File: config.mk
export PLATFORM = ihp-sg13g2
export DESIGN_NAME = wal_product_accum
export DESIGN_NICKNAME = d
export VERILOG_FILES = /design/src/rtl/wal_pkg.sv /design/src/rtl/wal_sat_add.sv /design/src/rtl/wal_product_accum.sv
export SDC_FILE = /design/constraint.sdc
export NUM_CORES = 1
export LEC_CHECK = 0
export BUFFER_PORTS_ARGS = -buffer_cell sg13g2_buf_4
export CAP_MARGIN = 15
export CORE_MARGIN = 30
export CORE_UTILIZATION = 30
export CTS_CLUSTER_SIZE = 6
export DETAILED_ROUTE_END_ITERATION = 10
export GPL_TIMING_DRIVEN = 0
export HOLD_SLACK_MARGIN = 0.03
export PLACE_DENSITY = 0.55
export SLEW_MARGIN = 15
export SYNTH_ARGS = -nofsm -noshare
export SYNTH_HDL_FRONTEND = slang
export SYNTH_SLANG_ARGS = --single-unit
File: constraint.sdc
create_clock -name clk -period 2.26 [get_ports clk]
set_clock_uncertainty 0.05 [all_clocks]
set_input_delay 0.226 -clock clk [delete_from_list [all_inputs] [get_ports clk]]
set_output_delay 0.226 -clock clk [all_outputs]
set_load 0.01 [all_outputs]
File: src/rtl/wal_pkg.sv
// Shared definitions for the Wallace multiplier datapath and its product accumulator.
package wal_pkg;

  // Default widths: multiplier product, accumulator, and term counter.
  localparam int PROD_W_DEF = 32;
  localparam int ACC_W_DEF  = 40;
  localparam int CNT_W_DEF  = 8;

  // Accumulator FSM encoding: no terms held vs. partial group in progress.
  typedef enum logic {
    IDLE  = 1'b0,
    ACCUM = 1'b1
  } state_t;

endpackage

File: src/rtl/wal_sat_add.sv
// Combinational saturating adder: wide accumulator plus zero-extended product.
// A carry out of ACC_W bits, or an already-sticky overflow, forces all ones.
module wal_sat_add
  import wal_pkg::*;
#(
  parameter int PROD_W = PROD_W_DEF,
  parameter int ACC_W  = ACC_W_DEF
) (
  input  logic [ACC_W-1:0]  i_acc,
  input  logic [PROD_W-1:0] i_prod,
  input  logic              i_ovf,
  output logic [ACC_W-1:0]  o_sum,
  output logic              o_ovf
);

  logic [ACC_W:0] w_sum;

  // Add at ACC_W+1 bits so the carry out is visible, then saturate.
  always_comb begin
    // NOTE: every output of a combinational block gets a default first so no path leaves it unassigned (which would infer a latch).
    o_sum = '0;
    o_ovf = 1'b0;
    w_sum = {1'b0, i_acc} + {{(ACC_W + 1 - PROD_W){1'b0}}, i_prod};
    if (w_sum[ACC_W] || i_ovf) begin
      o_sum = '1;
      o_ovf = 1'b1;
    end else begin
      o_sum = w_sum[ACC_W-1:0];
    end
  end

endmodule

File: src/rtl/wal_product_accum.sv
// Sums groups of unsigned multiplier products into a saturating accumulator and
// presents each group result on a valid/ready output register with no inter-group bubbles.
module wal_product_accum
  import wal_pkg::*;
#(
  parameter int PROD_W = PROD_W_DEF,
  parameter int ACC_W  = ACC_W_DEF,
  parameter int CNT_W  = CNT_W_DEF
) (
  input  logic              clk,
  input  logic              rst,
  input  logic [PROD_W-1:0] prod_in,
  input  logic              prod_valid,
  input  logic              prod_last,
  output logic              prod_ready,
  output logic [ACC_W-1:0]  acc_out,
  output logic [CNT_W-1:0]  cnt_out,
  output logic              ovf_out,
  output logic              out_valid,
  input  logic              out_ready
);

  state_t           r_state;
  logic [ACC_W-1:0] r_acc;
  logic [CNT_W-1:0] r_cnt;
  logic             r_ovf;
  logic [ACC_W-1:0] r_acc_out;
  logic [CNT_W-1:0] r_cnt_out;
  logic             r_ovf_out;
  logic             r_out_valid;

  logic             w_accept;
  logic [ACC_W-1:0] w_add_sum;
  logic             w_add_ovf;
  logic [ACC_W-1:0] w_nxt_acc;
  logic [CNT_W-1:0] w_nxt_cnt;
  logic             w_nxt_ovf;

  // A new beat can be taken whenever the output slot is empty or is being drained now.
  assign prod_ready = !r_out_valid || out_ready;
  assign w_accept   = prod_valid && prod_ready;

  wal_sat_add #(
    .PROD_W(PROD_W),
    .ACC_W (ACC_W)
  ) u_sat_add (
    .i_acc (r_acc),
    .i_prod(prod_in),
    .i_ovf (r_ovf),
    .o_sum (w_add_sum),
    .o_ovf (w_add_ovf)
  );

  // Running totals including the current beat: a fresh load in IDLE, a saturating add in ACCUM.
  always_comb begin
    w_nxt_acc = {{(ACC_W - PROD_W){1'b0}}, prod_in};
    w_nxt_cnt = CNT_W'(1);
    w_nxt_ovf = 1'b0;
    if (r_state == ACCUM) begin
      w_nxt_acc = w_add_sum;
      w_nxt_ovf = w_add_ovf;
      w_nxt_cnt = (r_cnt == '1) ? r_cnt : r_cnt + CNT_W'(1);
    end
  end

  // FSM, accumulator, and output register; an emit overrides a same-cycle drain.
  always_ff @(posedge clk) begin
    // NOTE: sequential state uses non-blocking assignments so every register samples pre-edge values.
    if (rst) begin
      r_state     <= IDLE;
      r_acc       <= '0;
      r_cnt       <= '0;
      r_ovf       <= 1'b0;
      r_acc_out   <= '0;
      r_cnt_out   <= '0;
      r_ovf_out   <= 1'b0;
      r_out_valid <= 1'b0;
    end else begin
      if (r_out_valid && out_ready) begin
        r_out_valid <= 1'b0;
      end
      if (w_accept) begin
        if (prod_last) begin
          r_acc_out   <= w_nxt_acc;
          r_cnt_out   <= w_nxt_cnt;
          r_ovf_out   <= w_nxt_ovf;
          r_out_valid <= 1'b1;
          r_acc       <= '0;
          r_cnt       <= '0;
          r_ovf       <= 1'b0;
          r_state     <= IDLE;
        end else begin
          r_acc   <= w_nxt_acc;
          r_cnt   <= w_nxt_cnt;
          r_ovf   <= w_nxt_ovf;
          r_state <= ACCUM;
        end
      end
    end
  end

  assign acc_out   = r_acc_out;
  assign cnt_out   = r_cnt_out;
  assign ovf_out   = r_ovf_out;
  assign out_valid = r_out_valid;

endmodule

File: ihp-sg13g2_excerpts/config.mk
# Some lines of ihp-sg13g2/config.mk
# A value set with ?= is a default, which the design's own settings replace.
export DONT_USE_CELLS += \
sg13g2_lgcp_1 \
sg13g2_sighold \
sg13g2_slgcp_1 \
sg13g2_dfrbp_2
export MIN_ROUTING_LAYER    ?= Metal2
export MAX_ROUTING_LAYER    ?= Metal5
File: ihp-sg13g2_excerpts/tech.lef
# Some lines of ihp-sg13g2/lef/sg13g2_tech.lef
LAYER Metal2
  TYPE ROUTING ;
  DIRECTION VERTICAL ;
  PITCH 0.48 ;
  WIDTH 0.20 ;
END Metal2
LAYER Metal3
  TYPE ROUTING ;
  DIRECTION HORIZONTAL ;
  PITCH 0.42 ;
  WIDTH 0.20 ;
END Metal3
LAYER Metal4
  TYPE ROUTING ;
  DIRECTION VERTICAL ;
  PITCH 0.48 ;
  WIDTH 0.20 ;
END Metal4
LAYER Metal5
  TYPE ROUTING ;
  DIRECTION HORIZONTAL ;
  PITCH 0.42 ;
  WIDTH 0.20 ;
END Metal5
# Some lines of ihp-sg13g2/lef/sg13g2_stdcell.lef
SITE CoreSite
  CLASS CORE ;
  SIZE 0.48 BY 3.78 ;
END CoreSite
File: ihp-sg13g2_excerpts/setRC.tcl
# Some lines of ihp-sg13g2/setRC.tcl
# kohm/um and pF/um, for estimates until the routed wires are extracted.
set_layer_rc -layer Metal2 -resistance 2.53519E-03 -capacitance 1.69121E-04
set_layer_rc -layer Metal3 -resistance 1.54329E-03 -capacitance 1.82832E-04
set_layer_rc -layer Metal4 -resistance 6.31424E-04 -capacitance 1.66454E-04
set_layer_rc -layer Metal5 -resistance 6.84051E-04 -capacitance 8.57431E-05
set_wire_rc -signal -resistance 2.07259E-03 -capacitance 1.73072E-04
set_wire_rc -clock -resistance 2.48603E-03 -capacitance 1.44812E-04
File: ihp-sg13g2_excerpts/cells.lib
/* Excerpt of the cell library that the flow read, with its values unchanged. It holds, for a
   selection of cell families, the type with the most total area after synthesis of the first run.
   Some cells of the worst setup path after layout of the first run are included. Some of that
   path's arcs have their delay table, in full. Where several tables fit an arc's edges, the slowest
   sets its delay; tables that set no delay on this path are left out. Other cells, attributes and
   tables are omitted. */
/* ihp-sg13g2/lib/sg13g2_stdcell_typ_1p20V_25C.lib */
library (sg13g2_stdcell_typ_1p20V_25C) {
  delay_model : table_lookup;
  capacitive_load_unit (1,pf);
  leakage_power_unit : "1pW";
  time_unit : "1ns";
  voltage_unit : "1V";
  nom_temperature : 25;
  nom_voltage : 1.2;
  operating_conditions (sg13g2_stdcell_typ_1p20V_25C) {
    process : 1;
    temperature : 25;
    voltage : 1.2;
  }
  lu_table_template (TIMING_DELAY_7x7ds1) {
    variable_1 : input_net_transition;
    variable_2 : total_output_net_capacitance;
  }
  cell (sg13g2_a21o_2) {
    area : 14.5152;
    pin (X) {
      direction : "output";
      function : "((A1*A2)+B1)";
      timing () {
        related_pin : "A2";
        timing_sense : positive_unate;
        timing_type : combinational;
        when : "!B1";
        cell_rise (TIMING_DELAY_7x7ds1) {
          index_1 ("0.0186, 0.0966, 0.174, 0.3294, 0.6408, 1.263, 2.5074");
          index_2 ("0.001, 0.0468, 0.078, 0.1296, 0.216, 0.36, 0.6");
          values ( \
            "0.0900747, 0.167416, 0.211549, 0.283616, 0.403707, 0.603208, 0.934935", \
            "0.124156, 0.202096, 0.246234, 0.318293, 0.438209, 0.637695, 0.969691", \
            "0.149722, 0.229063, 0.273381, 0.345436, 0.465369, 0.66495, 0.996824", \
            "0.188454, 0.271042, 0.315094, 0.387195, 0.507055, 0.706463, 1.0386", \
            "0.245533, 0.334261, 0.378575, 0.450272, 0.570085, 0.769418, 1.10161", \
            "0.321702, 0.424072, 0.469333, 0.54099, 0.65999, 0.859163, 1.19016", \
            "0.418851, 0.542019, 0.590278, 0.66265, 0.783008, 0.982274, 1.31298" \
          );
        }
      }
    }
    pin (A1) {
      direction : "input";
      capacitance : 0.00289873;
      rise_capacitance : 0.00286464;
      fall_capacitance : 0.00293283;
    }
    pin (A2) {
      direction : "input";
      capacitance : 0.00289238;
      rise_capacitance : 0.00291945;
      fall_capacitance : 0.00286531;
    }
    pin (B1) {
      direction : "input";
      capacitance : 0.00274853;
      rise_capacitance : 0.00279527;
      fall_capacitance : 0.00270179;
    }
  }
  cell (sg13g2_buf_1) {
    area : 7.2576;
    pin (X) {
      direction : "output";
      function : "A";
      timing () {
        related_pin : "A";
        timing_sense : positive_unate;
        timing_type : combinational;
        cell_rise (TIMING_DELAY_7x7ds1) {
          index_1 ("0.0186, 0.0966, 0.174, 0.3294, 0.6408, 1.263, 2.5074");
          index_2 ("0.001, 0.0234, 0.039, 0.0648, 0.108, 0.18, 0.3");
          values ( \
            "0.0497009, 0.115315, 0.158891, 0.230819, 0.350969, 0.551218, 0.884669", \
            "0.0829743, 0.149228, 0.192875, 0.26469, 0.385024, 0.585176, 0.91895", \
            "0.103788, 0.170779, 0.214343, 0.286279, 0.406452, 0.606907, 0.940268", \
            "0.132908, 0.202704, 0.246186, 0.317797, 0.437829, 0.63809, 0.971759", \
            "0.172056, 0.249008, 0.292117, 0.363637, 0.483223, 0.683356, 1.01661", \
            "0.224761, 0.315172, 0.358203, 0.429152, 0.5489, 0.747993, 1.08054", \
            "0.295565, 0.406667, 0.45348, 0.525325, 0.64542, 0.845755, 1.1786" \
          );
        }
      }
    }
    pin (A) {
      direction : "input";
      capacitance : 0.00226339;
      rise_capacitance : 0.00229273;
      fall_capacitance : 0.00223405;
    }
  }
  cell (sg13g2_dfrbpq_1) {
    area : 48.9888;
    cell_leakage_power : 510.516;
    pin (Q) {
      direction : "output";
      function : "IQ";
    }
    pin (CLK) {
      direction : "input";
      capacitance : 0.00276968;
      rise_capacitance : 0.00296935;
      fall_capacitance : 0.00253673;
    }
    pin (D) {
      direction : "input";
      capacitance : 0.00141962;
      rise_capacitance : 0.00140953;
      fall_capacitance : 0.00142972;
    }
    pin (RESET_B) {
      direction : "input";
      capacitance : 0.00508666;
      rise_capacitance : 0.00509659;
      fall_capacitance : 0.00507838;
    }
    ff (IQ,IQN) {
      clear : "RESET_B'";
      clocked_on : "CLK";
      next_state : "D";
    }
  }
  cell (sg13g2_nand2_1) {
    area : 7.2576;
    cell_leakage_power : 81.2456;
    pin (Y) {
      direction : "output";
      function : "!(A*B)";
    }
    pin (A) {
      direction : "input";
      capacitance : 0.00288593;
      rise_capacitance : 0.00292764;
      fall_capacitance : 0.00284422;
    }
    pin (B) {
      direction : "input";
      capacitance : 0.00297812;
      rise_capacitance : 0.00309603;
      fall_capacitance : 0.0028602;
    }
  }
  cell (sg13g2_nor2_1) {
    area : 7.2576;
    cell_leakage_power : 82.9235;
    pin (Y) {
      direction : "output";
      function : "!(A+B)";
    }
    pin (A) {
      direction : "input";
      capacitance : 0.00304068;
      rise_capacitance : 0.00301218;
      fall_capacitance : 0.00306918;
    }
    pin (B) {
      direction : "input";
      capacitance : 0.00291906;
      rise_capacitance : 0.00299277;
      fall_capacitance : 0.00284534;
    }
  }
  cell (sg13g2_o21ai_1) {
    area : 9.072;
    cell_leakage_power : 126.64;
    pin (Y) {
      direction : "output";
      function : "!((A1+A2)*B1)";
    }
    pin (A1) {
      direction : "input";
      capacitance : 0.00337155;
      rise_capacitance : 0.00346418;
      fall_capacitance : 0.00327892;
    }
    pin (A2) {
      direction : "input";
      capacitance : 0.0033406;
      rise_capacitance : 0.00352754;
      fall_capacitance : 0.00315366;
    }
    pin (B1) {
      direction : "input";
      capacitance : 0.00320963;
      rise_capacitance : 0.00329962;
      fall_capacitance : 0.00311964;
    }
  }
  cell (sg13g2_xor2_1) {
    area : 14.5152;
    pin (X) {
      direction : "output";
      function : "(A^B)";
      timing () {
        related_pin : "A";
        timing_sense : positive_unate;
        timing_type : combinational;
        when : "!B";
        cell_rise (TIMING_DELAY_7x7ds1) {
          index_1 ("0.0186, 0.0966, 0.174, 0.3294, 0.6408, 1.263, 2.5074");
          index_2 ("0.001, 0.0234, 0.039, 0.0648, 0.108, 0.18, 0.3");
          values ( \
            "0.0718354, 0.20564, 0.296091, 0.445045, 0.694123, 1.10901, 1.8009", \
            "0.108702, 0.241829, 0.332504, 0.481608, 0.731002, 1.14627, 1.83807", \
            "0.133612, 0.266107, 0.356604, 0.505868, 0.755481, 1.17018, 1.86198", \
            "0.170334, 0.302101, 0.392365, 0.541445, 0.790967, 1.2063, 1.8977", \
            "0.222817, 0.356297, 0.446345, 0.594935, 0.844276, 1.25952, 1.95092", \
            "0.293503, 0.432867, 0.521934, 0.669898, 0.91868, 1.33356, 2.0253", \
            "0.387629, 0.541088, 0.629822, 0.776436, 1.02483, 1.43892, 2.13028" \
          );
        }
      }
    }
    pin (A) {
      direction : "input";
      capacitance : 0.00574527;
      rise_capacitance : 0.00581365;
      fall_capacitance : 0.00567688;
    }
    pin (B) {
      direction : "input";
      capacitance : 0.00513561;
      rise_capacitance : 0.00521677;
      fall_capacitance : 0.00505445;
    }
  }
}
### Word level (Yosys, flattened, before mapping)

Cells that the tools add are included.

| cells by class | value |
|---|---|
| muxes and demuxes | 13 |
| equal/unequal tests | 1 |
| reductions and logical operators | 6 |
| $add $sub $neg | 2 |

Operators by type and width:

| cell | number |
|---|---|
| $mux W40 | 3 |
| $add A40 B32 Y41 | 1 |
| $mux W8 | 3 |
| $add A8 B1 Y8 const B | 1 |
| $eq A8 B8 Y1 const B | 1 |
| $mux W1 | 7 |
| $logic_and A1 B1 Y1 | 2 |
| $logic_or A1 B1 Y1 | 2 |
| $reduce_and A2 Y1 | 1 |
| $logic_not A1 Y1 | 1 |

| storage, ports and cells | value |
|---|---|
| input bits | 37 |
| flip-flop bits (word level) | 100 |
| logic and storage cells | 30 |

### Longest topological paths before layout

Gate-level depths: netlist of the first run.

| logic depth | value |
|---|---|
| word-level depth | 5 |
| mapped depth | 15 |
| depth with buffers taken out | 11 |

### Hierarchy

Synthesis of the first run repeated with hierarchy kept, for this count alone.

| second synthesis, totals | value |
|---|---|
| cells, all modules | 896 |
| area total of the unflattened synthesis | 12393.7 µm² |

Modules (own cells, without submodules):

| module | area an instance (µm²) | cells an instance | instances |
|---|---|---|---|
| wal_product_accum | 8547.6 | 508 | 1 |
| wal_sat_add | 3846.1 | 388 | 1 |

### Worst setup path after synthesis of the first run

OpenSTA, ideal clock, no wires.

| path | value |
|---|---|
| path type | input-to-reg |
| start | in prod_in[13] |
| end | reg r_acc_out[19], in the netlist acc_out[19] |
| buffers on the path | 3 |
| arrival | 1955 ps |
| setup time | 126 ps |
| stages on the path | 14 |
| data required time | 2084 ps |
| slack | 129 ps |
| path through | buf_8 > xor2_1 > and4_1 > nand3_1 > nor4_2 > a21o_2 > nand4_1 > a21oi_2 > a21oi_1 > buf_4 > buf_4 > a221oi_1 > nand2_1 > a21oi_1 |

| between the ends | value |
|---|---|
| longest elaborated chain between the ends | 4 |

RTL lines:

| what | RTL line | source |
|---|---|---|
| from (decl) | wal_product_accum.sv:12 | `input logic [PROD_W-1:0] prod_in,` |
| $add A40 B32 Y41 * | wal_sat_add.sv:23 | `w_sum = {1'b0, i_acc} + {{(ACC_W + 1 - PROD_W){1'b0}}, i_prod};` |
| $logic_or A1 B1 Y1 | wal_sat_add.sv:24 | `if (w_sum[ACC_W] \|\| i_ovf) begin` |
| $mux W40 * | wal_sat_add.sv:24 |  |
| $mux W40 * | wal_product_accum.sv:59 | `if (r_state == ACCUM) begin` |
| to (signal assigned) | wal_product_accum.sv:84 | `r_acc_out <= w_nxt_acc;` |
| to (decl) | wal_product_accum.sv:27 | `logic [ACC_W-1:0] r_acc_out;` |

Mark *: on every way between the ends. The rest lies on a longest branch, timed or not.
A chain may end at the register's enable or synchronous reset.

### Worst setup path after layout of the first run

| path | value |
|---|---|
| start | reg r_acc[13] |
| end | reg r_acc_out[11], in the netlist acc_out[11] |

| between the ends | value |
|---|---|
| longest elaborated chain between the ends | 4 |

RTL lines:

| what | RTL line | source |
|---|---|---|
| from (decl) | wal_product_accum.sv:24 | `logic [ACC_W-1:0] r_acc;` |
| from (signal assigned) | wal_product_accum.sv:93 | `r_acc <= w_nxt_acc;` |
| $add A40 B32 Y41 | wal_sat_add.sv:23 |  |
| $logic_or A1 B1 Y1 | wal_sat_add.sv:24 |  |
| $mux W40 | wal_sat_add.sv:24 |  |
| $mux W40 | wal_product_accum.sv:59 |  |

Every way passes these cells.

### Use of the excerpt's cells after synthesis of the first run

Cells by type:

| library cell | number | area of all instances (µm²) |
|---|---|---|
| dfrbpq_1 | 100 | 4898.9 |
| nand2_1 | 124 | 899.9 |
| o21ai_1 | 92 | 834.6 |
| nor2_1 | 105 | 762.0 |
| buf_1 | 85 | 616.9 |
| xor2_1 | 24 | 348.4 |
| a21o_2 | 1 | 14.5 |
| other types (26) | 460 | 4795.9 |
| total | 991 | 13171.1 |

### Slew, load and delay along the final worst setup path of the first run

Extracted parasitics: loads include the wires, and delays are computed at the effective capacitance, not at the whole load.

| start of the path | value |
|---|---|
| path type | reg-to-reg |
| clock arrival at the launching flip-flop | 0.3053 ns |

Arcs:

| library cell | arc | edges | input wire delay (ns) | slew at the input (ns) | fanout | load capacitance (pF) | arc delay (ns) |
|---|---|---|---|---|---|---|---|
| dfrbpq_2 | CLK -> Q | rise -> rise | 0.0000 | 0.0314 | 2 | 0.0132 | 0.1927 |
| xor2_1 | A -> X | rise -> rise | 0.0002 | 0.0403 | 3 | 0.0136 | 0.1572 |
| buf_1 | A -> X | rise -> rise | 0.0001 | 0.1358 | 1 | 0.0053 | 0.1064 |
| and4_1 | C -> X | rise -> rise | 0.0001 | 0.0351 | 2 | 0.0080 | 0.1678 |
| nand3_1 | A -> Y | rise -> fall | 0.0001 | 0.0564 | 1 | 0.0059 | 0.0873 |
| nor4_2 | D -> Y | fall -> rise | 0.0000 | 0.0757 | 2 | 0.0140 | 0.1592 |
| a21o_2 | A2 -> X | rise -> rise | 0.0003 | 0.1750 | 2 | 0.0186 | 0.1803 |
| nand4_1 | A -> Y | rise -> fall | 0.0005 | 0.0556 | 2 | 0.0124 | 0.1620 |
| a21oi_2 | A1 -> Y | fall -> rise | 0.0002 | 0.1691 | 3 | 0.0138 | 0.1233 |
| buf_2 | A -> X | rise -> rise | 0.0002 | 0.0886 | 2 | 0.0136 | 0.1092 |
| a21oi_2 | A2 -> Y | rise -> fall | 0.0001 | 0.0404 | 1 | 0.0109 | 0.0700 |
| buf_8 | A -> X | fall -> fall | 0.0001 | 0.0642 | 2 | 0.0296 | 0.0947 |
| buf_16 | A -> X | fall -> fall | 0.0009 | 0.0275 | 4 | 0.0267 | 0.0719 |
| buf_1 | A -> X | fall -> fall | 0.0000 | 0.0212 | 1 | 0.0194 | 0.0990 |
| buf_16 | A -> X | fall -> fall | 0.0003 | 0.0681 | 3 | 0.0377 | 0.0931 |
| buf_16 | A -> X | fall -> fall | 0.0007 | 0.0244 | 8 | 0.0644 | 0.0766 |
| nand3_1 | B -> Y | fall -> rise | 0.0004 | 0.0274 | 2 | 0.0101 | 0.0591 |
| nand4_1 | B -> Y | rise -> fall | 0.0001 | 0.0679 | 1 | 0.0162 | 0.2110 |
| a21oi_1 | A1 -> Y | fall -> rise | 0.0004 | 0.2354 | 1 | 0.0026 | 0.1056 |

| end of the path | value |
|---|---|
| arrival | 2.6363 ns |
| data required time | 2.3936 ns |
| slack | -0.2427 ns |

==> results of run 1 <==
cell usage after synthesis (3+ instances only):
library cell | count | area share (%)
a21o_1 | 15 | 1.4
a21oi_1 | 82 | 5.6
a221oi_1 | 25 | 2.8
a22oi_1 | 37 | 3.0
and2_1 | 33 | 2.3
and3_1 | 4 | 0.39
and4_1 | 3 | 0.33
buf_1 | 85 | 4.7
buf_2 | 11 | 0.76
buf_4 | 3 | 0.33
buf_8 | 4 | 0.72
dfrbpq_1 | 100 | 37
inv_1 | 46 | 1.9
mux2_1 | 7 | 0.96
nand2_1 | 124 | 6.8
nand2b_1 | 16 | 1.1
nand3_1 | 24 | 1.7
nand3b_1 | 13 | 1.3
nand4_1 | 15 | 1.2
nor2_1 | 105 | 5.8
nor2b_1 | 8 | 0.55
nor3_1 | 26 | 1.8
nor4_1 | 12 | 0.99
o21ai_1 | 92 | 6.3
or2_1 | 25 | 1.7
or3_1 | 9 | 0.87
or4_1 | 5 | 0.55
xnor2_1 | 32 | 3.5
xor2_1 | 24 | 2.6
per-stage QoR:
step,cells,setup slack [ns],hold slack (ns),total power (uW)
after floorplan,1090,0.1292,0.2313,2830
after global placement,1150,-0.5167,0.2413,2994
after detailed placement,1202,-1.041,0.2429,3027
after CTS,1283,-0.09213,0.1083,4776
after global routing,1323,-0.3721,0.07558,4955
final,1323,-0.2427,0.1115,4784
power by group through the flow:
stage	clock, uW	combinational (uW)	sequential (uW)
3_5_place_dp	0	526	2500
6_report	1690	608	2490
5_1_grt	1800	670	2490
3_3_place_gp	0	494	2500
4_1_cts	1730	563	2490
2_1_floorplan	0	330	2500
kinds of logic (layout without fill, tap and decap cells):
kind of cell	Yosys count	in the layout	synth area share [%]
xor gates and xnor gates	56	56	6.171
other	1	100	0.05510
DFF	100	100	37.19
and+or+nand+nor	424	424	27.66
muxes	7	7	0.9643
buffers and inverters	149	382	8.389
AOI/OAI and AO/OA	254	254	19.56
state kept, by name, indices dropped and copies added, names as in the netlist:
name / cells
acc_out: 40
r_cnt: 8
ovf_out: 1
r_state: 1
r_acc: 40
cnt_out: 8
r_ovf: 1
out_valid: 1
layer usage:
| metal | vias to the layer above | GRT usage (%) |
|---|---|---|
| Metal1 | 4019 | - |
| Metal3 | 230 | 11.15 |
| Metal2 | 3548 | 16.33 |
| Metal5 | - | 0 |
| Metal4 | 0 | 0.5336 |
critical path, delay by kind of cell (launching register included):
kind	cells	cell delay, ns
AO/OA/AOI/OAI	4	0.48
AND/OR/NAND/NOR	6	0.85
buffers and inverters	7	0.65
XOR/XNOR	1	0.16
flip-flops	1	0.19
final cells by class:
class | instances | area [um2] | share of cell area, %
Inverter | 46 | 250.4 | 1.401
Multi-Input combinational cell | 741 | 7390 | 41.34
Sequential cell | 100 | 4915 | 27.50
Clock buffer | 17 | 749.3 | 4.192
Clock inverter | 12 | 65.32 | 0.3654
Tie cell | 100 | 725.8 | 4.060
Timing Repair Buffer | 221 | 2905 | 16.25
Buffer | 86 | 874.5 | 4.892
final timing paths:
path / start / endpoint / slack, ns / cells past startpoint
min: rst / r_acc[39]$_SDFFE_PP0P_ / 0.11 / 3
max: r_acc[13]$_SDFFE_PP0P_ / acc_out[11]$_SDFFE_PP0P_ / -0.24 / 18
max reg2reg: r_acc[13]$_SDFFE_PP0P_ / acc_out[11]$_SDFFE_PP0P_ / -0.24 / 18
min reg2reg: acc_out[8]$_SDFFE_PP0P_ / acc_out[8]$_SDFFE_PP0P_ / 0.25 / 2
what timing repair did:
action	CTS	global route
endpoints found under the setup margin	80	76
setup buffers	66	44
gates resized for setup	64	78
pin swaps	52	66
==> impl_summary.txt, run 1 <==
----------------------------------------------------
[Routing]
  Routed wl Metal3 ... 17460 um
  Number of nets with antenna violations after detailed routing ... 0
  Via density per instance ... 5.893
  WL Metal4 ... ~2100 um
  Sum of routed wire length over all layers ... 38750 um
  Max layer used ... Metal4
  Post-route DRC ... 0
  Via count ... 7797
  Routed length on Metal2 ... between 15000 and 20000 um
  Initial DRT Pass Iterations ... 5
  Routed WL per cell ... 29.29 um
  Initial DRC count ... between 400 and 500

[Critical path]
  Cell with the most instances on the worst path ... buf_16
  Crit-path max cell delay ... 0.21 ns
  CP Cell Sequence ... xor2_1, buf_1, and4_1, nand3_1, nor4_2, a21o_2, nand4_1, a21oi_2, buf_2, a21oi_2, buf_8, buf_16, buf_1, buf_16, buf_16, nand3_1, nand4_1, a21oi_1
  Critical Path Start Type ... flop
  Crit path max-delay cell type ... nand4_1
  Kind of critical path ... flop to flop
  Critical path data required time ... 2.39 ns
  Crit end category ... flop
  Arr. time, crit path ... around 2.6 ns
  Top fanout value on the critical path ... 8

[Floorplan]
  Total I/O pin count ... just under 90
  Effective utilization at floorplan ... 30.28%
  Die Y-Extent ... 269.5 um
  Site row count ... 55
  Floorplan Core Area ... 0.04351 mm2
  Chip Width ... 269.5 um
  Overall die area ... 0.07265 mm2
  Inserted tap cell count ... 0

[GRT]
  Grt ovf ... 0
  First-pass GRT wire length ... roughly 55000 um
  Gr usage total ... about 6.9%
  Largest net degree at the start of global routing ... 17
  Via count of the first global-routing pass ... 7373
  Number of antenna violations at the first check in global routing ... 0

[STA]
  Slew at the pin closest to its max-slew limit ... 0.6459 ns
  Minimum clock period ... approximately 2.5 ns
  Number of max-fanout violations in the final report ... 1
  Number of slew-limit violations in the final report ... 0
  Period utilization ... 110.7%
  Worst slew margin relative to its limit ... 74.24%
  Number of setup violations in the final report ... 61
  Setup repair after global routing missed its margin ... true
  Setup Total Neg Slack ... -7.617 ns
  Post-layout worst setup margin ... -0.2427 ns
  Final hold violation count ... 0
  Timing-limited maximum frequency ... around 400 MHz

[CTS]
  Clock transition at the registers of the reported paths ... 0.03 ns
  Root buf cell ... buf_8
  Number of CTS-inserted buffers ... 17
  CTS tree ... built
  Hold-fix buffer count after cts ... 0
  Number of buffers between clock root and the deepest sink ... 2
  Worst skew pair latency ... 0.32 ns
  Number of levels in the clock H-tree ... 4
  Sinks on the clock net ... 100

[Pwr]
  Gate power share ... roughly an eighth
  Total net switching power ... 993.2 uW
  Power density normalized to cell area ... 267.6 mW/mm2
  Leakage power ... 1.704 uW
  Part of the power in the clock network ... 35.3%
  Internal power contribution ... 3789 uW
  Largest vdd supply drop ... 0.005844 V
  Sequential group share of total power ... 52.0%
  Net switching share of the total power ... 20.76%

[Job]
  Number of maximum-capacitance constraint violations ... 0

[Placed design]
  Placed cell area ... 0.01514 mm2
  Detail Placement HPWL ... 29630 um
  Weighted congestion reported at the end of routability-driven placement ... around 0.5
  IO buf count ... 60

[Synthesis]
  Post-Synthesis Cells ... roughly 990
  Cell Area, Synth ... 0.01317 mm2
  Seq cells post-synth ... 100
  Most instantiated flip-flop cell in the synthesis netlist ... dfrbpq_1
  Sequential element share of the synthesized area ... roughly 37%
  Yosys synthesis warning count ... 1
  Number of distinct library cell variants in the gate-level netlist after synthesis ... 33
  Post-Syn Area per Cell ... 13.29 um2

[Layout]
  Commonest cells after routing, fill and taps aside ... buf_1 (191), nand2_1 (121), tiehi (100), nor2_1 (99), o21ai_1 (92)
  Fill cells ... ~2800
  Area grow syn2layout ... 35.70%
  Fraction of layout instances using a drive strength above 1 ... ~14%
  Finished layout cell area ... roughly 0.018 mm2
  Final standard cell utilization of the core ... 41.08%
  Fin nets ... 1350
  Most frequent standard cell in the layout excluding fill and tap cells ... buf_1
  Antenna Diode Count ... 0

[Outcome]
  Status ... complete, but fails checks
  Violated checks ... max-fanout violations, negative setup slack

[Worst hold path]
  Worst min-delay path category ... primary input to flop

----------------------------------------------------
Power figures use the tool's default switching activity.
==> run 2: changes to the inputs <==
BUFFER_PORTS_ARGS = default   (was -buffer_cell sg13g2_buf_4)
DONT_BUFFER_PORTS = 1   (was default)
PLACE_DENSITY = 0.52   (was 0.55)
==> run 2 against run 1 <==
Net effect: the flow still finishes with violations (max-fanout violations, negative setup slack); worst setup slack better by 0.16 ns; sequential power hardly changed; global-route usage is 0.066 points higher; sequential share of layout area is 2.3 points higher; final cell count is 6.7% lower; critical path depth is 2 lower; sequential cell count stayed put; fmax is 6.9% higher; final area is 7.9% lower; combinational power is 13% lower; utilization is 3.2 points lower; via count is 3.2% lower; highest routed layer is now Metal5.
==> impl_summary.txt, run 2 (synthesis gave the netlist of run 1 again) <==
----------------------------------------------------
[Layout]
  Commonest cells after routing, fill and taps aside ... buf_1 (173), nand2_1 (119), tiehi (100), nor2_1 (99), dfrbpq_1 (93)
  Fraction of layout instances using a drive strength above 1 ... 9.474% (-4.3 points)
  Most frequent standard cell in the layout excluding fill and tap cells ... buf_1
  Final cell count without fillers ... 1235 (-6.7%)
  Final standard cell utilization of the core ... 37.84% (-3.2 points)
  Antenna Diode Count ... 0 (unchanged)
  Area grow syn2layout ... 24.99%
  Fin nets ... 1262 (-6.5%)

[Placed design]
  Post-placement cell count ... 1142 (-5.0%)
  Weighted congestion reported at the end of routability-driven placement ... 0.4958 (-1.0%)
  Setup WS pre-CTS ... -1.064 ns (-0.02316 ns)
  Detail Placement HPWL ... 29950 um (+1.1%)
  IO buf count ... 0 (-100%)

[STA]
  Minimum clock period ... 2.342 ns (-0.1606 ns)
  Timing-limited maximum frequency ... 427.0 MHz (+6.9%)
  Number of setup violations in the final report ... 21 (-66%)
  Final hold violation count ... 0 (unchanged)
  Final-layout worst hold slack ... 0.09141 ns (-0.02014 ns)
  Period utilization ... 103.6% (-7.1 points)
  Setup Total Neg Slack ... -0.5413 ns (+7.076 ns)
  Worst slew margin relative to its limit ... 82.79% (+8.5 points)
  Setup repair after global routing missed its margin ... true
  Post-layout worst setup margin ... -0.08213 ns (+0.1606 ns)
  Number of max-fanout violations in the final report ... 1 (unchanged)
  Number of slew-limit violations in the final report ... 0 (unchanged)
  Slew at the pin closest to its max-slew limit ... 0.4316 ns (-0.2143 ns)

[Pwr]
  Leakage power ... 1.762 uW (+3.4%)
  Largest vdd supply drop ... 0.006131 V (+4.9%)
  Power density normalized to cell area ... 285.9 mW/mm2 (+6.8%)

[GRT]
  Number of antenna violations at the first check in global routing ... 0 (unchanged)
  Via count of the first global-routing pass ... 7321 (-0.71%)
  Largest net degree at the start of global routing ... 17 (unchanged)
  Grt ovf ... 0 (unchanged)
  Gr usage total ... 6.924% (+0.066 points)
  First-pass GRT wire length ... 55580 um (+1.1%)

[Critical path]
  Crit end category ... flop
  Critical path data required time ... 2.40 ns (about the same)
  Critical Path Start Type ... flop
  CP Cell Sequence ... xor2_1, and4_1, nand3_1, nor4_2, a21o_2, nand4_1, a21oi_2, buf_8, a21oi_2, buf_8, buf_16, buf_16, a221oi_1, buf_1, a22oi_1, inv_1
  Top Family by Delay on Critical Path ... compound AO/OA/AOI/OAI gates
  Kind of critical path ... flop to flop
  Crit-path max cell delay ... 0.21 ns (about the same)
  Crit path max-delay cell type ... dfrbpq_2
  Arr. time, crit path ... 2.48 ns (-0.16 ns)
  CP bufs+invs ... 6 (-1)
  Top fanout value on the critical path ... 6 (-2)

[CTS]
  Clock transition at the registers of the reported paths ... 0.03 ns (about the same)
  Number of CTS-inserted buffers ... 17 (unchanged)
  Worst skew pair latency ... 0.31 ns (about the same)
  Hold-fix buffer count after cts ... 0 (unchanged)
  Sinks on the clock net ... 100 (unchanged)
  Number of buffers between clock root and the deepest sink ... 2 (unchanged)
  Root buf cell ... buf_8
  Number of levels in the clock H-tree ... 4 (unchanged)
  CTS tree ... built

[Routing]
  Via density per instance ... 6.113 (+3.7%)
  Number of nets with antenna violations after detailed routing ... 0 (unchanged)
  Sum of routed wire length over all layers ... 38350 um (-1.0%)
  Post-route DRC ... 0 (unchanged)
  Routed WL per cell ... 31.05 um (+6.0%)
  Via count ... 7549 (-3.2%)
  WL Metal4 ... 1465 um (-29%)
  Initial DRC count ... 425 (-11%)
  Initial DRT Pass Iterations ... 5 (unchanged)
  Routed wl Metal3 ... 17430 um (-0.18%)
  Routed length on Metal2 ... 19450 um (+1.3%)

[Floorplan]
  Inserted tap cell count ... 0 (unchanged)
  Die Y-Extent ... 269.5 um (unchanged)
  Effective utilization at floorplan ... 30.28% (unchanged)
  Overall die area ... 0.07265 mm2 (unchanged)
  Floorplan Core Area ... 0.04351 mm2 (unchanged)
  Total I/O pin count ... 88 (unchanged)
  Chip Width ... 269.5 um (unchanged)
  Site row count ... 55 (unchanged)

[Outcome]
  Violated checks ... max-fanout violations, negative setup slack
  Status ... complete, but fails checks

[Job]
  Number of maximum-capacitance constraint violations ... 0 (unchanged)

[Worst hold path]
  Worst min-delay path category ... primary input to flop

----------------------------------------------------
==> run 2: what timing repair did <==
action	4_1_cts	5_1_grt
cloned	0	0
endpoints found under the setup margin	81	81
gates resized for setup	80	47
setup buffers	68	20
pin swaps	55	64
==> run 2: worst paths after layout <==
path / slack, ns / startpoint / end / depth (start not counted)
setup / recovery: -0.08 / r_acc[11]$_SDFFE_PP0P_ / r_acc[2]$_SDFFE_PP0P_ / 16
hold / removal: 0.09 / prod_in[16] / acc_out[16]$_SDFFE_PP0P_ / 2
setup reg to reg: -0.08 / r_acc[11]$_SDFFE_PP0P_ / r_acc[2]$_SDFFE_PP0P_ / 16
hold reg to reg: 0.28 / r_acc[28]$_SDFFE_PP0P_ / r_acc[28]$_SDFFE_PP0P_ / 2
==> run 2: report_power, final <==
group          switching (uW)  internal [uW]
clock network             599           1080
registers                34.9           2460
logic                     334            197
==> run 2: through the flow <==
step,instance area [um2],power (uW)
finish,16460,4707
global route,16460,4866
CTS,16080,4723
detailed placement,14270,2989
global placement,13890,2958
floorplan,13890,2830
==> run 2: layout make-up <==
type / count / area (um2)
Fill cell: 2854 / 27050
Clock inverter: 12 / 65.32
Tie cell: 100 / 725.8
Multi-Input combinational cell: 741 / 7397
Sequential cell: 100 / 4912
Inverter: 46 / 250.4
Timing Repair Buffer: 129 / 1491
Buffer: 90 / 872.7
Clock buffer: 17 / 749.3
==> run 2: per-layer routing <==
metal   share of wire (%)  GRT usage, %
Metal4                3.8        0.1838
Metal2                 51         16.88
Metal3                 45         11.22
Metal5              0.010             0
==> run 3: changes to the inputs <==
PLACE_DENSITY = 0.44   (was 0.52)
==> run 3 against run 2 <==
Net effect: the flow still finishes with violations (max-fanout violations, negative setup slack); first-iteration DRC count decreased by 14%; largest cell class unchanged; total power increased by 0.61%; highest routed layer unchanged; final cell count increased by 1.8%; sequential cell count unchanged.
==> impl_summary.txt, run 3 (synthesis gave the netlist of run 1 again) <==
----------------------------------------------------
[STA]
  Period utilization ... 106.7% (+3.1 points)
  Number of max-fanout violations in the final report ... 1 (unchanged)
  Worst slew margin relative to its limit ... 83.84% (+1.0 points)
  Minimum clock period ... 2.412 ns (+0.06950 ns)
  Number of setup violations in the final report ... 75 (+260%)
  Setup repair after global routing missed its margin ... true
  Post-layout worst setup margin ... -0.1516 ns (-0.06950 ns)
  Final hold violation count ... 0 (unchanged)
  Slew at the pin closest to its max-slew limit ... 0.4053 ns (-0.02627 ns)
  Number of slew-limit violations in the final report ... 0 (unchanged)
  Final-layout worst hold slack ... 0.07105 ns (-0.02036 ns)
  Timing-limited maximum frequency ... 414.7 MHz (-2.9%)

[Job]
  Number of maximum-capacitance constraint violations ... 0 (unchanged)

[Floorplan]
  Chip Width ... 269.5 um (unchanged)
  Floorplan Core Area ... 0.04351 mm2 (unchanged)
  Total I/O pin count ... 88 (unchanged)
  Overall die area ... 0.07265 mm2 (unchanged)
  Die Y-Extent ... 269.5 um (unchanged)
  Effective utilization at floorplan ... 30.28% (unchanged)
  Inserted tap cell count ... 0 (unchanged)
  Site row count ... 55 (unchanged)

[Routing]
  Via count ... 7541 (-0.11%)
  Via density per instance ... 5.999 (-1.9%)
  Initial DRT Pass Iterations ... 4 (-1)
  Routed WL per cell ... 32.13 um (+3.5%)
  Number of nets with antenna violations after detailed routing ... 0 (unchanged)
  Initial DRC count ... 365 (-14%)
  Sum of routed wire length over all layers ... 40390 um (+5.3%)
  Post-route DRC ... 0 (unchanged)

[Layout]
  Final standard cell utilization of the core ... 38.46% (+0.62 points)
  Commonest cells after routing, fill and taps aside ... buf_1 (185), nand2_1 (119), tiehi (100), nor2_1 (97), o21ai_1 (92)
  Fin nets ... 1284 (+1.7%)
  Most frequent standard cell in the layout excluding fill and tap cells ... buf_1
  Fraction of layout instances using a drive strength above 1 ... 10.18% (+0.71 points)
  Area grow syn2layout ... 27.04%
  Antenna Diode Count ... 0 (unchanged)

[GRT]
  Via count of the first global-routing pass ... 7434 (+1.5%)
  Grt ovf ... 0 (unchanged)
  Gr usage total ... 7.222% (+0.30 points)
  Number of antenna violations at the first check in global routing ... 0 (unchanged)
  Largest net degree at the start of global routing ... 17 (unchanged)
  First-pass GRT wire length ... 57420 um (+3.3%)

[CTS]
  Clock transition at the registers of the reported paths ... 0.03 ns (about the same)
  Sinks on the clock net ... 100 (unchanged)
  Number of levels in the clock H-tree ... 4 (unchanged)
  Worst skew pair latency ... 0.31 ns (about the same)
  Number of CTS-inserted buffers ... 17 (unchanged)
  Root buf cell ... buf_8
  Hold-fix buffer count after cts ... 0 (unchanged)
  Number of buffers between clock root and the deepest sink ... 2 (unchanged)
  CTS tree ... built

[Worst hold path]
  Sink of the worst hold path ... acc_out[16]$_SDFFE_PP0P_
  Worst min-delay path category ... primary input to flop
  Hold Path Depth ... 2 (unchanged)
  Worst min-delay path startpoint ... prod_in[16]

[Placed design]
  IO buf count ... 0 (unchanged)
  Weighted congestion reported at the end of routability-driven placement ... 0.5116 (+3.2%)
  Detail Placement HPWL ... 30900 um (+3.2%)

[Pwr]
  Largest vdd supply drop ... 0.005129 V (-16%)
  Power density normalized to cell area ... 283.0 mW/mm2 (-1.0%)
  Final total power ... 4736 uW (+0.61%)
  Leakage power ... 1.740 uW (-1.3%)

[Outcome]
  Violated checks ... max-fanout violations, negative setup slack
  Status ... complete, but fails checks

[Critical path]
  Critical Path Start Type ... flop
  Internal reg-to-reg setup slack ... -0.15 ns (-0.07 ns)
  Arr. time, crit path ... 2.55 ns (+0.07 ns)
  Kind of critical path ... flop to flop
  Crit end category ... flop
  Critical path launch point ... r_acc[10]$_SDFFE_PP0P_
  Cell count of the worst reg-to-reg path ... 18 (+2)
  End of the worst register-to-register path ... acc_out[38]$_SDFFE_PP0P_
  Top fanout value on the critical path ... 7 (+1)
  R2R Path Start ... r_acc[10]$_SDFFE_PP0P_
  Critical path data required time ... 2.40 ns (about the same)

----------------------------------------------------
-- run 3: worst max-delay path, cell delays in order, from the launching register on --
cell and delay (ns):
dfrbpq_2 0.20, xor2_1 0.13, and4_1 0.20, nand3_1 0.11, nor4_2 0.23, a21o_2 0.19
nand4_1 0.10, buf_2 0.12, a21oi_2 0.13, buf_8 0.11, a21oi_2 0.10, buf_8 0.11
buf_16 0.07, buf_16 0.08, buf_1 0.07, buf_2 0.08, a21oi_2 0.07, nand2_2 0.07
a21oi_1 0.07
-- run 3: worst max path at each step --
stage,to,slack [ns],cells past startpoint
floorplan,acc_out[19]$_SDFFE_PP0P_,0.13,14
global placement,acc_out[2]$_SDFFE_PP0P_,-0.64,13
detailed placement,acc_out[20]$_SDFFE_PP0P_,-1.12,17
CTS,acc_out[20]$_SDFFE_PP0P_,-0.13,17
global route,acc_out[4]$_SDFFE_PP0P_,-0.31,16
finish,acc_out[38]$_SDFFE_PP0P_,-0.15,18
-- run 3: cell type report --
class	count	area [um2]
buffer	87	851.0
clock buffer	17	749.3
clock inverter	12	65.32
fill	2889	26780
inverter	46	250.4
multi-input combinational	741	7406
sequential	100	4915
tie	100	725.8
timing repair buffer	154	1771
-- run 3: where the power goes --
| group | internal (uW) | switching [uW] |
|---|---|---|
| registers | 2460 | 36.0 |
| clock network | 1080 | 606 |
| logic | 209 | 344 |
| total | 3750 | 985 |
-- run 3: repair_timing --
item	in CTS	in global routing
endpoints found under the setup margin	81	81
setup buffers	79	25
endpoints found under the hold margin	0	0
pin swaps	74	54
gates resized for setup	88	55
-- run 3: per-stage QoR --
step           worst slack, ns  cell area (um2)  std cells  setup TNS, ns
4_1_cts                -0.1256            16280       1239         -2.950
3_3_place_gp           -0.6399            13890       1090         -36.90
5_1_grt                -0.3054            16730       1257         -17.28
3_5_place_dp            -1.120            14270       1142         -64.46
2_1_floorplan           0.1292            13890       1090              0
6_report               -0.1516            16730       1257         -5.186
-- run 3: routing by layer --
layer   wire [um]  vias up  part of all wire [%]  GRT usage [%]
Metal2      20200     3490                    50          16.93
Metal1          -     3871                     -              -
Metal5         39        -                 0.097              0
Metal3      18640      177                    46          12.25
Metal4       1508        3                   3.7         0.1719
